**src/rtl/btn_input_bank.sv**
```systemverilog
// btn_input_bank: N-channel push-button front end.
// Each channel has a 2-flop synchroniser, a counter-based debouncer, and
// press/release strobes. An optional hold-to-auto-repeat FSM drives the
// repeat strobes. Channels are independent, and all outputs are registered
// except any_pressed.
module btn_input_bank #(
  parameter int unsigned N_BTN           = 5,
  parameter int unsigned DEBOUNCE_CYCLES = 1_000_000,
  parameter int unsigned REPEAT_DELAY    = 50_000_000,
  parameter int unsigned REPEAT_PERIOD   = 10_000_000
) (
  input  logic             clk_100MHz,
  input  logic             reset,
  input  logic [N_BTN-1:0] btn_in,
  input  logic [N_BTN-1:0] repeat_en,
  output logic [N_BTN-1:0] btn_level,
  output logic [N_BTN-1:0] press_pulse,
  output logic [N_BTN-1:0] release_pulse,
  output logic [N_BTN-1:0] repeat_pulse,
  output logic             any_pressed
);

  localparam int unsigned DW   = (DEBOUNCE_CYCLES > 1) ? $clog2(DEBOUNCE_CYCLES) : 1;
  localparam int unsigned RMAX = (REPEAT_DELAY > REPEAT_PERIOD) ? REPEAT_DELAY : REPEAT_PERIOD;
  localparam int unsigned RW   = (RMAX > 1) ? $clog2(RMAX) : 1;

  localparam logic [DW-1:0] DCNT_LAST  = DW'(DEBOUNCE_CYCLES - 1);
  localparam logic [RW-1:0] DELAY_LAST = RW'(REPEAT_DELAY - 1);
  localparam logic [RW-1:0] PER_LAST   = RW'(REPEAT_PERIOD - 1);

  typedef enum logic [1:0] {
    ST_IDLE,
    ST_DELAY,
    ST_REPEAT
  } rep_state_t;

  logic [N_BTN-1:0] s1_q, s1_d;
  logic [N_BTN-1:0] s2_q, s2_d;
  logic [N_BTN-1:0] stable_q, stable_d;
  logic [N_BTN-1:0] press_q, press_d;
  logic [N_BTN-1:0] release_q, release_d;
  logic [N_BTN-1:0] rep_q, rep_d;
  logic [DW-1:0]    dcnt_q [N_BTN];
  logic [DW-1:0]    dcnt_d [N_BTN];
  logic [RW-1:0]    rcnt_q [N_BTN];
  logic [RW-1:0]    rcnt_d [N_BTN];
  rep_state_t       state_q [N_BTN];
  rep_state_t       state_d [N_BTN];

  // Next-state logic for the synchroniser, debouncer and repeat FSM of every channel.
  always_comb begin
    s1_d      = btn_in;
    s2_d      = s1_q;
    stable_d  = stable_q;
    press_d   = '0;
    release_d = '0;
    rep_d     = '0;
    for (int unsigned i = 0; i < N_BTN; i++) begin
      dcnt_d[i]  = dcnt_q[i];
      rcnt_d[i]  = rcnt_q[i];
      state_d[i] = state_q[i];

      // A single cycle of agreement with the stable level restarts the count.
      if (s2_q[i] == stable_q[i]) begin
        dcnt_d[i] = '0;
      end else if (dcnt_q[i] == DCNT_LAST) begin
        stable_d[i] = s2_q[i];
        dcnt_d[i]   = '0;
        if (s2_q[i]) press_d[i]   = 1'b1;
        else         release_d[i] = 1'b1;
      end else begin
        dcnt_d[i] = dcnt_q[i] + DW'(1);
      end

      // The FSM reacts to the strobe being generated this edge, so the first repeat
      // lands exactly REPEAT_DELAY edges after the press edge. Release takes priority
      // over a terminal count.
      unique case (state_q[i])
        ST_IDLE: begin
          if (press_d[i] && repeat_en[i]) begin
            state_d[i] = ST_DELAY;
            rcnt_d[i]  = '0;
          end
        end
        ST_DELAY: begin
          if (release_d[i] || !repeat_en[i]) begin
            state_d[i] = ST_IDLE;
          end else if (rcnt_q[i] == DELAY_LAST) begin
            rep_d[i]   = 1'b1;
            state_d[i] = ST_REPEAT;
            rcnt_d[i]  = '0;
          end else begin
            rcnt_d[i] = rcnt_q[i] + RW'(1);
          end
        end
        ST_REPEAT: begin
          if (release_d[i] || !repeat_en[i]) begin
            state_d[i] = ST_IDLE;
          end else if (rcnt_q[i] == PER_LAST) begin
            rep_d[i]  = 1'b1;
            rcnt_d[i] = '0;
          end else begin
            rcnt_d[i] = rcnt_q[i] + RW'(1);
          end
        end
        default: state_d[i] = ST_IDLE;
      endcase
    end
  end

  // State registers with synchronous active-high reset.
  always_ff @(posedge clk_100MHz) begin
    if (reset) begin
      s1_q      <= '0;
      s2_q      <= '0;
      stable_q  <= '0;
      press_q   <= '0;
      release_q <= '0;
      rep_q     <= '0;
      dcnt_q    <= '{default: '0};
      rcnt_q    <= '{default: '0};
      state_q   <= '{default: ST_IDLE};
    end else begin
      s1_q      <= s1_d;
      s2_q      <= s2_d;
      stable_q  <= stable_d;
      press_q   <= press_d;
      release_q <= release_d;
      rep_q     <= rep_d;
      dcnt_q    <= dcnt_d;
      rcnt_q    <= rcnt_d;
      state_q   <= state_d;
    end
  end

  assign btn_level     = stable_q;
  assign press_pulse   = press_q;
  assign release_pulse = release_q;
  assign repeat_pulse  = rep_q;
  assign any_pressed   = |stable_q;

endmodule

```
**config.mk**
```make
export PLATFORM = asap7
export DESIGN_NAME = btn_input_bank
export DESIGN_NICKNAME = d
export VERILOG_FILES = /design/src/rtl/btn_input_bank.sv
export SDC_FILE = /design/constraint.sdc
export NUM_CORES = 1
export LEC_CHECK = 0
export ABC_CLOCK_PERIOD_IN_PS = 1104
export BUFFER_PORTS_ARGS = -buffer_cell BUFx4_ASAP7_75t_R
export CORE_UTILIZATION = 50
export CORNER = TC
export CTS_CLUSTER_SIZE = 24
export DETAILED_ROUTE_END_ITERATION = 6
export PLACE_DENSITY = 0.68
export SYNTH_ARGS = -nofsm -noshare
export SYNTH_HDL_FRONTEND = slang
export SYNTH_SLANG_ARGS = --single-unit
```
**constraint.sdc**
```tcl
# times in ps, capacitances in fF
create_clock -name clk_100MHz -period 1104 [get_ports clk_100MHz]
set_input_delay 110.4 -clock clk_100MHz [delete_from_list [all_inputs] [get_ports clk_100MHz]]
set_output_delay 110.4 -clock clk_100MHz [all_outputs]
set_load 2 [all_outputs]
```
# [Word-level counts from Yosys, hierarchy flattened]
# Index checks and enable logic that the tools add are counted.
[totals] word_cells=251 regBits=270
[op_classes] addsub=10 eq_ne=55 reduce_logical=46 n_bitwise=5 muxes=110
[ops] operator="two-way mux 26 bit" count=25
[ops] operator="one-hot mux 26 bit (3 select lines)" count=5
[ops] operator="adder 26 x 1 -> 26 bit (second input constant)" count=5
[ops] operator="== test 26 x 24 -> 1 bit (second input constant)" count=5
[ops] operator="== test 26 bit (second input constant)" count=5
[ops] operator="adder 20 x 1 -> 20 bit (second input constant)" count=5
[ops] operator="== test 20 bit (second input constant)" count=5
[ops] operator="two-way mux 1 bit" count=50
[ops] operator="two-way mux 2 bit" count=20
[ops] operator="!= test 2 bit (second input constant)" count=20
[ops] operator="one-hot mux 2 bit (3 select lines)" count=5
[ops] operator="AND reduction 4 bit" count=5
[ops] operator="!= test 3 bit (second input constant)" count=5
[ops] operator="AND reduction 3 bit" count=5
[ops] operator="nonzero test 3 bit" count=5
[ops] operator="OR reduction 3 bit" count=5
[ops] operator="== test 2 x 1 -> 1 bit (second input constant)" count=5
[ops] operator="== test 2 bit (second input constant)" count=5
[ops] operator="logical NOT 2 bit" count=5
[ops] operator="one-hot mux 1 bit (2 select lines)" count=5
[ops] operator="AND reduction 2 bit" count=5
[ops] operator="== test 1 bit" count=5
[ops] operator="logical AND 1 bit" count=5
[ops] operator="logical NOT 1 bit" count=5
[ops] operator="3 further kinds" count=11

# [Longest topological paths before layout]
# Gate-level depths: netlist of the first run.
[depth] ltp_word=6 depth_mapped=10 ltp_nobuf=7

# [Least setup slack after synthesis of the first run]
# Ideal clock, no wire load.
[synth_path] kind="reg-to-reg" startpoint="reg dcnt_q[80] (netlist name)" endpoint="reg dcnt_q[99] (netlist name)" stages_incl_launch_ff=8 slack_ps=692.9 n_path_buf=0 arrival_time_ps=393.7 cell_sequence="DFFHQNx1 -> OR5x1 -> OR5x1 -> OR5x1 -> OR4x1 -> OR3x1 -> XOR2x2 -> AND2x2"
[synth_via] elab_chain_len=2
[synth_lines] element="start: declaration" line="43" source="logic [DW-1:0] dcnt_q [N_BTN];"
[synth_lines] element="start signal: assignment" line="130" source="dcnt_q <= dcnt_d;"
[synth_lines] element="parallel branches: the longest is 2 deep, another holds adder 20 x 1 -> 20 bit"
# Parallel ways; which one is timed is not known.
# A chain may end at the register's enable or synchronous reset.

# [Worst setup path after layout of the first run]
[layout_path] startpoint="reg dcnt_q[60] (netlist name)" endpoint="reg rcnt_q[82] (netlist name)"
[layout_via] elab_chain_len=6
[layout_lines] element="== test 20 bit (*)" line="66" source="end else if (dcnt_q[i] == DCNT_LAST) begin"
[layout_lines] element="two-way mux 1 bit" line="66"
[layout_lines] element="two-way mux 1 bit" line="64" source="if (s2_q[i] == stable_q[i]) begin"
[layout_lines] element="logical OR 1 bit or logical AND 1 bit (tied branches)" line="86, 97, 80"
[layout_lines] element="!= test 2 bit (no source line)"
[layout_lines] element="AND reduction 4 bit (no source line) (*)"
[layout_lines] element="end signal: assignment" line="131" source="rcnt_q <= rcnt_d;"
[layout_lines] element="end: declaration" line="45" source="logic [RW-1:0] rcnt_q [N_BTN];"
# Every way passes the cells marked *; elsewhere a longest branch is shown, timed or not.

==> results of run 1 <==
cells in the final DEF, fill, tap and decap left out, drive strengths merged:
cell type    n
OR5         49
OA211       26
AOI211       5
NAND3        5
OR4         60
AOI21        5
AND5        23
AO211        1
AO22         3
AOI22        3
NOR2        57
DFFHQN     270
AND3       155
XNOR2       57
BUF         90
OAI21       61
OR3        102
OAI22        2
OA21        22
AO221        1
XOR2        33
NAND2      104
OA31         3
INV        137
AO32         3
OA22         1
AO31         4
AND2       122
OR2         51
AO21        18
NOR3         8
AND4        47
area by class of cell:
cell class	instances	area, um2
clock buffers	57	8.486
clock inverters	2	0.1458
fillers	1990	175.8
inverters	135	5.905
multi-input cells	1031	106.6
flip-flops and latches	270	78.73
well taps	144	4.199
repair buffers	33	3.353
power breakdown:
group          internal, mW  switching (mW)
combinational       0.00260         0.00565
clock                 0.143           0.104
sequential            0.291        0.000688
kinds of logic after synthesis:
family                    after synthesis  share of synthesized area
and+or+nand+nor                       783                     0.3749
DFF                                   270                     0.4038
AOI/OAI and AO/OA                     158                    0.09751
xor gates and xnor gates               90                    0.07403
buffers and inverters                 187                    0.04973
sequential cells by signal, indices dropped and copies added, names as in the netlist:
signal / count
rcnt_q: 130
dcnt_q: 100
state_q: 10
btn_level: 5
press_pulse: 5
release_pulse: 5
repeat_pulse: 5
s1_q: 5
s2_q: 5
critical path, cell delays in order (launching register included):
cell	delay [ps]
DFFHQNx1	67
OR5x1	71
OR4x1	47
OA31x2	28
NAND2x1	76
OA21x2	82
OA211x2	41
path summary, 6_finish.rpt:
path	startpoint	to
setup / recovery	dcnt_q[60]$_SDFF_PP0_	rcnt_q[82]$_SDFFE_PP0P_
hold / removal	btn_in[2]	s1_q[2]$_SDFF_PP0_
setup reg to reg	dcnt_q[60]$_SDFF_PP0_	rcnt_q[82]$_SDFFE_PP0P_
hold reg to reg	s1_q[1]$_SDFF_PP0_	s2_q[1]$_SDFF_PP0_
routing by layer:
| metal | vias to the layer above | GRT usage | routed length, um |
|---|---|---|---|
| M7 | - | 0 | 0 |
| M5 | 0 | 0.01921 | 69 |
| M3 | 405 | 0.1544 | 1490 |
| M4 | 67 | 0.01850 | 192 |
| M1 | 5247 | - | - |
| M6 | 0 | 0 | 0 |
| M2 | 6923 | 0.1909 | 1374 |
metrics by stage:
stage | hold WS (ps) | instance area, um2
after floorplan | 48.86 | 195.0
after global placement | 49.24 | 198.7
after detailed placement | 49.60 | 198.7
after CTS | 34.73 | 207.4
after global routing | 30.73 | 207.4
final | 40.75 | 207.4
==> reports/metrics.yaml, run 1 <==
outcome: "finished, final reports clean"
die_area_um2: 472.9
synth-main-ff-cell: "DFFHQNx1"
clock_latency_ps: 98
hold_class: "in -> reg"
drc_errors: 0
cts_tree: "built"
cts.repair.resized: 0
hold_viol: 0
leakage_nw: 195.3
cts_buffers: 35
clk_root_buffer_cell: "BUFx4"
drt_first_pass_iters: 4
relSlewSlack: 0.3503
synth_top_cells_by_count: "270 x DFFHQNx1, 155 x AND3x1, 135 x INVx1, 122 x AND2x2, 104 x NAND2x1"
dieHeight_um: 21.75
syn-instance-count: 1488
worstRegToRegCells: 6
path_clk_slew_ps: 15
synth_most_common_cell: "DFFHQNx1"
cts_setup_buffers: 0
dpl.cell_count: 1613
ys_ff_latch: 270
rrSetupSlack_ps: 661
grt_max_degree: 32
ant_nets: 0
setup_viol: 0
cp_max_fo: 26
crit_type: "reg -> reg"
async_flop_share: 0
hpwl_mm: 2.140
setup_tns_ps: 0
worst_pin_slew_ps: 207.9
drt-vias-per-instance: 7.561
cts_hold_buffers: 0
fp.coreArea_um2: 383.2
avgSynthCellArea_um2: 0.1310
period_share: 0.4010
final_nets: 1518
pre_cts_slack_ps: 663.6
cts_sinks: 270
grt_pass1_vias: 11720
fmax_mhz: 2259
overflow: 0
layout-drive-gt1-share: 0.2696
synth_nets: 1500
cp.arrival_ps: 527
initial_utilization: 0.5089
fin_total_pwr_mw: 0.5478
netlist-cell-type-count: 32
drt_wl_total_mm: 3.127
p_per_area_nw_per_um2: 2642
synthesis.area_um2: 195.0
crit_required_ps: 1188
slew_violations: 0
fin_ws_ps: 661.3
num_rows: 72
first_iter_violations: 252
cp-start-kind: "register"
io_buffers: 32
htreeDepth: 2
yosys-top-cells-area: "DFFHQNx1 40%, AND3x1 7.0%, AND2x2 5.5%"
layout.cells.non_filler: 1672
diodes: 0
cts.path.max_buffers: 3
period_minus_slack_ps: 442.7
grt_usage: 0.07854
vias: 12640
grt_pass1_wl_mm: 5.207
irDropWorstVdd_mv: 1.036
pin_count: 33
maxCapViolCount: 0
yosys_warnings: 1
avgRoutedWirePerCell_um: 1.870
areaGrowthSynthToFinish_pct: 6.356
gp_congestion: 0.5406
cp-end-kind: "register"
rsz0062_at_grt: "false"
final_core_util: 0.5412
synth.top_cell.area_share: 0.4038
yosysTopAreaCell: "DFFHQNx1"
min_path_cells: 2
synth-seq-area-share: 0.4038
finClkSkew_ps: 7.818
die_width_um: 21.75
Power figures use the tool's default switching activity.
==> run 2, diff against run 1 <==
--- a/config.mk
+++ b/config.mk
@@ -5,7 +5,7 @@
 export SDC_FILE = /design/constraint.sdc
 export NUM_CORES = 1
 export LEC_CHECK = 0
-export ABC_CLOCK_PERIOD_IN_PS = 1104
+export ABC_CLOCK_PERIOD_IN_PS = 420
 export BUFFER_PORTS_ARGS = -buffer_cell BUFx4_ASAP7_75t_R
 export CORE_UTILIZATION = 50
 export CORNER = TC
==> constraint.sdc (replaced) <==
# times in ps, capacitances in fF
create_clock -name clk_100MHz -period 420 [get_ports clk_100MHz]
set_input_delay 42 -clock clk_100MHz [delete_from_list [all_inputs] [get_ports clk_100MHz]]
set_output_delay 42 -clock clk_100MHz [all_outputs]
set_load 2 [all_outputs]
==> run 2 against run 1 <==
Effect of this change:
- via count up 0.83%
- highest routed layer unchanged
- worst setup slack worse by 640 ps
- worst hold slack worse by 32 ps
- critical path type unchanged
- total power rose to 2.6 times the previous value
- core utilization up 1.3 points
- clock power rose to 2.5 times the previous value
- global-route usage up 0.076 points
- combinational power rose to 3.4 times the previous value
==> reports/metrics.yaml, run 2 (synthesized netlist as in run 1, its figures left out) <==
largest_reg_flops: 130
n_fill_cell: 1988
rrSetupSlack_ps: 23
mostFrequentLayoutCells: "270 x DFFHQNx1, 155 x AND3x1, 135 x INVx1"
fp.coreArea_um2: 383.2
crit_path_max_incr_delay_ps: 68
htreeDepth: 2
io_buffers: 32
drt-vias-per-instance: 7.355
crit_top_cell: "OR5x1"
ff_latch_area_um2: 78.73
layout.cells.non_filler: 1733
slew_violations: 0
route.m3.wl_mm: 1.506
cp-end-kind: "register"
cts_tree: "built"
largestRegisters: "rcnt_q (130), dcnt_q (100), state_q (10)"
crit_type: "reg -> reg"
grt_pass1_vias: 11790
grt_usage: 0.07930
drt_wl_total_mm: 3.151
gp_congestion: 0.5522
period_minus_slack_ps: 396.9
grt_max_degree: 29
critPathSlowestCell: "OR5x1"
leakage_nw: 203.5
p_per_area_nw_per_um2: 6667
pin_count: 33
crit_chain: "OR5x1, OR5x1, OR3x1, AO31x2, OR5x1, XOR2x2, AND2x2"
ant_nets: 0
hpwl_mm: 2.161
postLayoutCellArea_um2: 212.2
wl_m2_mm: 1.386
final_nets: 1582
hold_viol: 0
fmax_mhz: 2519
avgRoutedWirePerCell_um: 1.818
placed_area_um2: 201.9
irDropWorstVdd_mv: 1.991
vias: 12750
cp.arrival_ps: 480
num_rows: 72
highest_layer: "M5"
clk_root_buffer_cell: "BUFx4"
crit_required_ps: 503
relSlewSlack: 0.3547
multi_input_area_um2: 106.6
die_area_um2: 472.9
diodes: 0
top_register: "rcnt_q"
clock_latency_ps: 97
path_clk_slew_ps: 14
cp-start-kind: "register"
areaGrowthSynthToFinish_pct: 8.831
first_iter_violations: 271
drt_first_pass_iters: 3
worst_pin_slew_ps: 206.5
layout-drive-gt1-share: 0.2977
period_share: 0.9450
overflow: 0
grt_pass1_wl_mm: 5.249
dieHeight_um: 21.75
hold_class: "in -> reg"
cts.repair.resized: 0
cts.path.max_buffers: 3
rsz0062_at_grt: "false"
cp_max_fo: 28
drc_errors: 0
die_width_um: 21.75
initial_utilization: 0.5089
final_common_cell: "DFFHQNx1"
outcome: "finished, final reports clean"
maxCapViolCount: 0
dpl.cell_count: 1648
cts_buffers: 35
setup_viol: 0
cts_sinks: 270
finClkSkew_ps: 7.107
setup_tns_ps: 0
wl_m4_um: 181
==> run 2: repair_timing <==
action,in CTS,in global routing
hold endpoints to repair,24,6
hold buffers,21,5
setup endpoints to repair,0,3
setup buffers,0,3
==> run 2: path summary, 6_finish.rpt <==
kind / endpoint / cells after the start / from
worst max-delay path: rcnt_q[70]$_SDFFE_PP0P_ / 7 / dcnt_q[42]$_SDFF_PP0_
worst min-delay path: state_q[9]$_SDFFE_PP0P_ / 4 / repeat_en[0]
worst max register to register: rcnt_q[70]$_SDFFE_PP0P_ / 7 / dcnt_q[42]$_SDFF_PP0_
worst min register to register: s2_q[2]$_SDFF_PP0_ / 1 / s1_q[2]$_SDFF_PP0_
==> run 2: power breakdown <==
group / switching (mW) / internal [mW] / total (mW)
Combinational: 0.0166 / 0.0119 / 0.0286
Sequential: 0.00148 / 0.766 / 0.767
Clock: 0.268 / 0.351 / 0.619
Total: 0.286 / 1.13 / 1.41
==> run 2: layout make-up <==
class	count	area share
multi-input combinational	1031	0.5021
sequential	270	0.3710
inverter	135	0.02783
clock buffer	56	0.03800
timing repair buffer	97	0.04123
tap	144	0.01979
==> run 2: layer usage <==
layer,vias up,GRT usage
M7,-,0
M6,0,0
M5,0,0.01997
M4,75,0.01964
M3,373,0.1574
M2,6927,0.1897
M1,5372,-
==> run 2: metrics by stage <==
step                      power [mW]  setup slack [ps]  utilization  hold WS, ps
final                          1.415             23.08       0.5538        8.318
after global routing           1.453             12.56       0.5538       0.7389
after CTS                      1.424             10.96       0.5520        1.766
after detailed placement      0.8154             15.52       0.5270        49.12
after global placement        0.8154             20.29       0.5270        49.15
after floorplan               0.8099             8.922            -        44.77
==> run 2: critical path, delay by kind of cell, from the launching register on <==
kind                      cells  cell delay, ps
AOI/OAI and AO/OA             1              56
DFF                           1              60
xor gates and xnor gates      1              35
and+or+nand+nor               5             229
==> run 3, diff against run 2 <==
--- a/config.mk
+++ b/config.mk
@@ -11,7 +11,9 @@
 export CORNER = TC
 export CTS_CLUSTER_SIZE = 24
 export DETAILED_ROUTE_END_ITERATION = 6
+export HOLD_SLACK_MARGIN = 15.0
 export PLACE_DENSITY = 0.68
+export REMOVE_ABC_BUFFERS = 1
 export SYNTH_ARGS = -nofsm -noshare
 export SYNTH_HDL_FRONTEND = slang
 export SYNTH_SLANG_ARGS = --single-unit
==> run 3 against run 2 <==
Effect of this change:
- sequential power barely moved
- maximum frequency fell by 2.5%
- global-route usage rose by 0.14 points
- first-iteration DRC count grew 8.1%
==> reports/metrics.yaml, run 3 (synthesized netlist as in run 1, its figures left out) <==
rr_startpoint: "rcnt_q[55]$_SDFFE_PP0P_"
gp_congestion: 0.5568
r2r_end: "rcnt_q[56]$_SDFFE_PP0P_"
fin_total_pwr_mw: 1.413
largestRegisters: "rcnt_q (130), dcnt_q (100), state_q (10)"
m4_usage: 0.01711
top_usage_layer: "M2"
period_minus_slack_ps: 407.1
cts_sinks: 270
drc_errors: 0
final_nets: 1590
grt_max_degree: 27
grt_use_m2: 0.1924
maxCapViolCount: 0
period_share: 0.9693
crit_start: "rcnt_q[55]$_SDFFE_PP0P_"
die_area_um2: 472.9
finalHoldWorstSlack_ps: 24.98
cts_tree: "built"
mostFrequentLayoutCells: "270 x DFFHQNx1, 155 x AND3x1, 135 x INVx1"
cts.path.max_buffers: 3
worst_pin_slew_ps: 200.5
ff_latch_area_um2: 78.73
overflow: 0
layout-drive-gt1-share: 0.3016
multi_input_area_um2: 106.6
drt_first_pass_iters: 4
leakage_nw: 204.8
setup_tns_ps: 0
die_width_um: 21.75
avgRoutedWirePerCell_um: 1.827
diodes: 0
clk_root_buffer_cell: "BUFx4"
rsz0062_at_grt: "false"
drt_wl_total_mm: 3.183
cp-start-kind: "register"
hpwl_mm: 2.186
grt_pass1_wl_mm: 5.350
crit_type: "reg -> reg"
grt_usage: 0.08065
first_iter_violations: 293
placed_area_um2: 202.4
worstRegToRegCells: 8
fp.coreArea_um2: 383.2
slew_violations: 0
outcome: "finished, final reports clean"
pin_count: 33
fmax_mhz: 2456
hold_class: "in -> reg"
setup_viol: 0
ant_nets: 0
use_m3: 0.1617
relSlewSlack: 0.3733
areaGrowthSynthToFinish_pct: 9.138
cp.arrival_ps: 498
cts_setup_buffers: 0
htreeDepth: 2
finClkSkew_ps: 7.136
layout.cells.non_filler: 1742
postLayoutCellArea_um2: 212.8
largest_reg_flops: 130
rrSetupSlack_ps: 13
n_fill_cell: 1949
p_per_area_nw_per_um2: 6640
grt_pass1_vias: 12100
clock_latency_ps: 97
endpoint: "rcnt_q[56]$_SDFFE_PP0P_"
cts_buffers: 35
vias: 12890
dpl.cell_count: 1654
hold_viol: 0
cp_max_fo: 22
irDropWorstVdd_mv: 2.071
initial_utilization: 0.5089
dieHeight_um: 21.75
top_register: "rcnt_q"
num_rows: 72
drt-vias-per-instance: 7.397
final_common_cell: "DFFHQNx1"
path_clk_slew_ps: 15
cp-end-kind: "register"
cts.repair.resized: 0
io_buffers: 32
crit_required_ps: 511
==> run 3: where the power goes <==
group / total [mW] / leakage, nW / switching (mW) / internal [mW]
Clock: 0.616 / 10.5 / 0.265 / 0.351
Combinational: 0.0289 / 135 / 0.0169 / 0.0119
Sequential: 0.768 / 59.1 / 0.00152 / 0.766
==> run 3: timing repair <==
item | CTS | global route
hold buffers | 31 | 0
hold endpoints to repair | 25 | 0
setup endpoints to repair | 0 | 0
==> run 3: metrics by stage <==
step	worst slack (ps)	util
2_1_floorplan	8.247	-
3_3_place_gp	22.02	0.5283
3_5_place_dp	17.51	0.5283
4_1_cts	17.99	0.5554
5_1_grt	3.643	0.5554
6_report	12.91	0.5554
==> run 3: cell type report <==
type	instances	share of cell area
multi-input combinational	1031	0.5007
sequential	270	0.3700
timing repair buffer	105	0.04378
clock buffer	57	0.03803
inverter	135	0.02775
tap	144	0.01973
==> run 3: worst min path at each step <==
| stage | from | to | slack [ps] | depth (start not counted) |
|---|---|---|---|---|
| 2_1_floorplan | reset | s2_q[0]$_SDFF_PP0_ | 37 | 1 |
| 3_3_place_gp | s1_q[2]$_SDFF_PP0_ | s2_q[2]$_SDFF_PP0_ | 49 | 1 |
| 3_5_place_dp | s1_q[3]$_SDFF_PP0_ | s2_q[3]$_SDFF_PP0_ | 49 | 1 |
| 4_1_cts | btn_in[4] | s1_q[4]$_SDFF_PP0_ | 19 | 5 |
| 5_1_grt | btn_in[3] | s1_q[3]$_SDFF_PP0_ | 17 | 5 |
| 6_report | repeat_en[4] | state_q[1]$_SDFFE_PP0P_ | 25 | 5 |
==> run 3: per-layer routing <==
metal | routed length (um) | share of wire
M2 | 1378 | 0.43
M3 | 1543 | 0.48
M4 | 174 | 0.055
M5 | 86 | 0.027
M6 | 0 | 0
M7 | 0 | 0
==> run 3: critical path, stage by stage (launching register included) <==
cell	delay, ps
DFFHQNx1	59
OR5x1	59
OR3x1	36
OR5x1	54
OR4x1	45
AO22x1	37
OA21x2	50
BUFx3	34
AND2x2	21
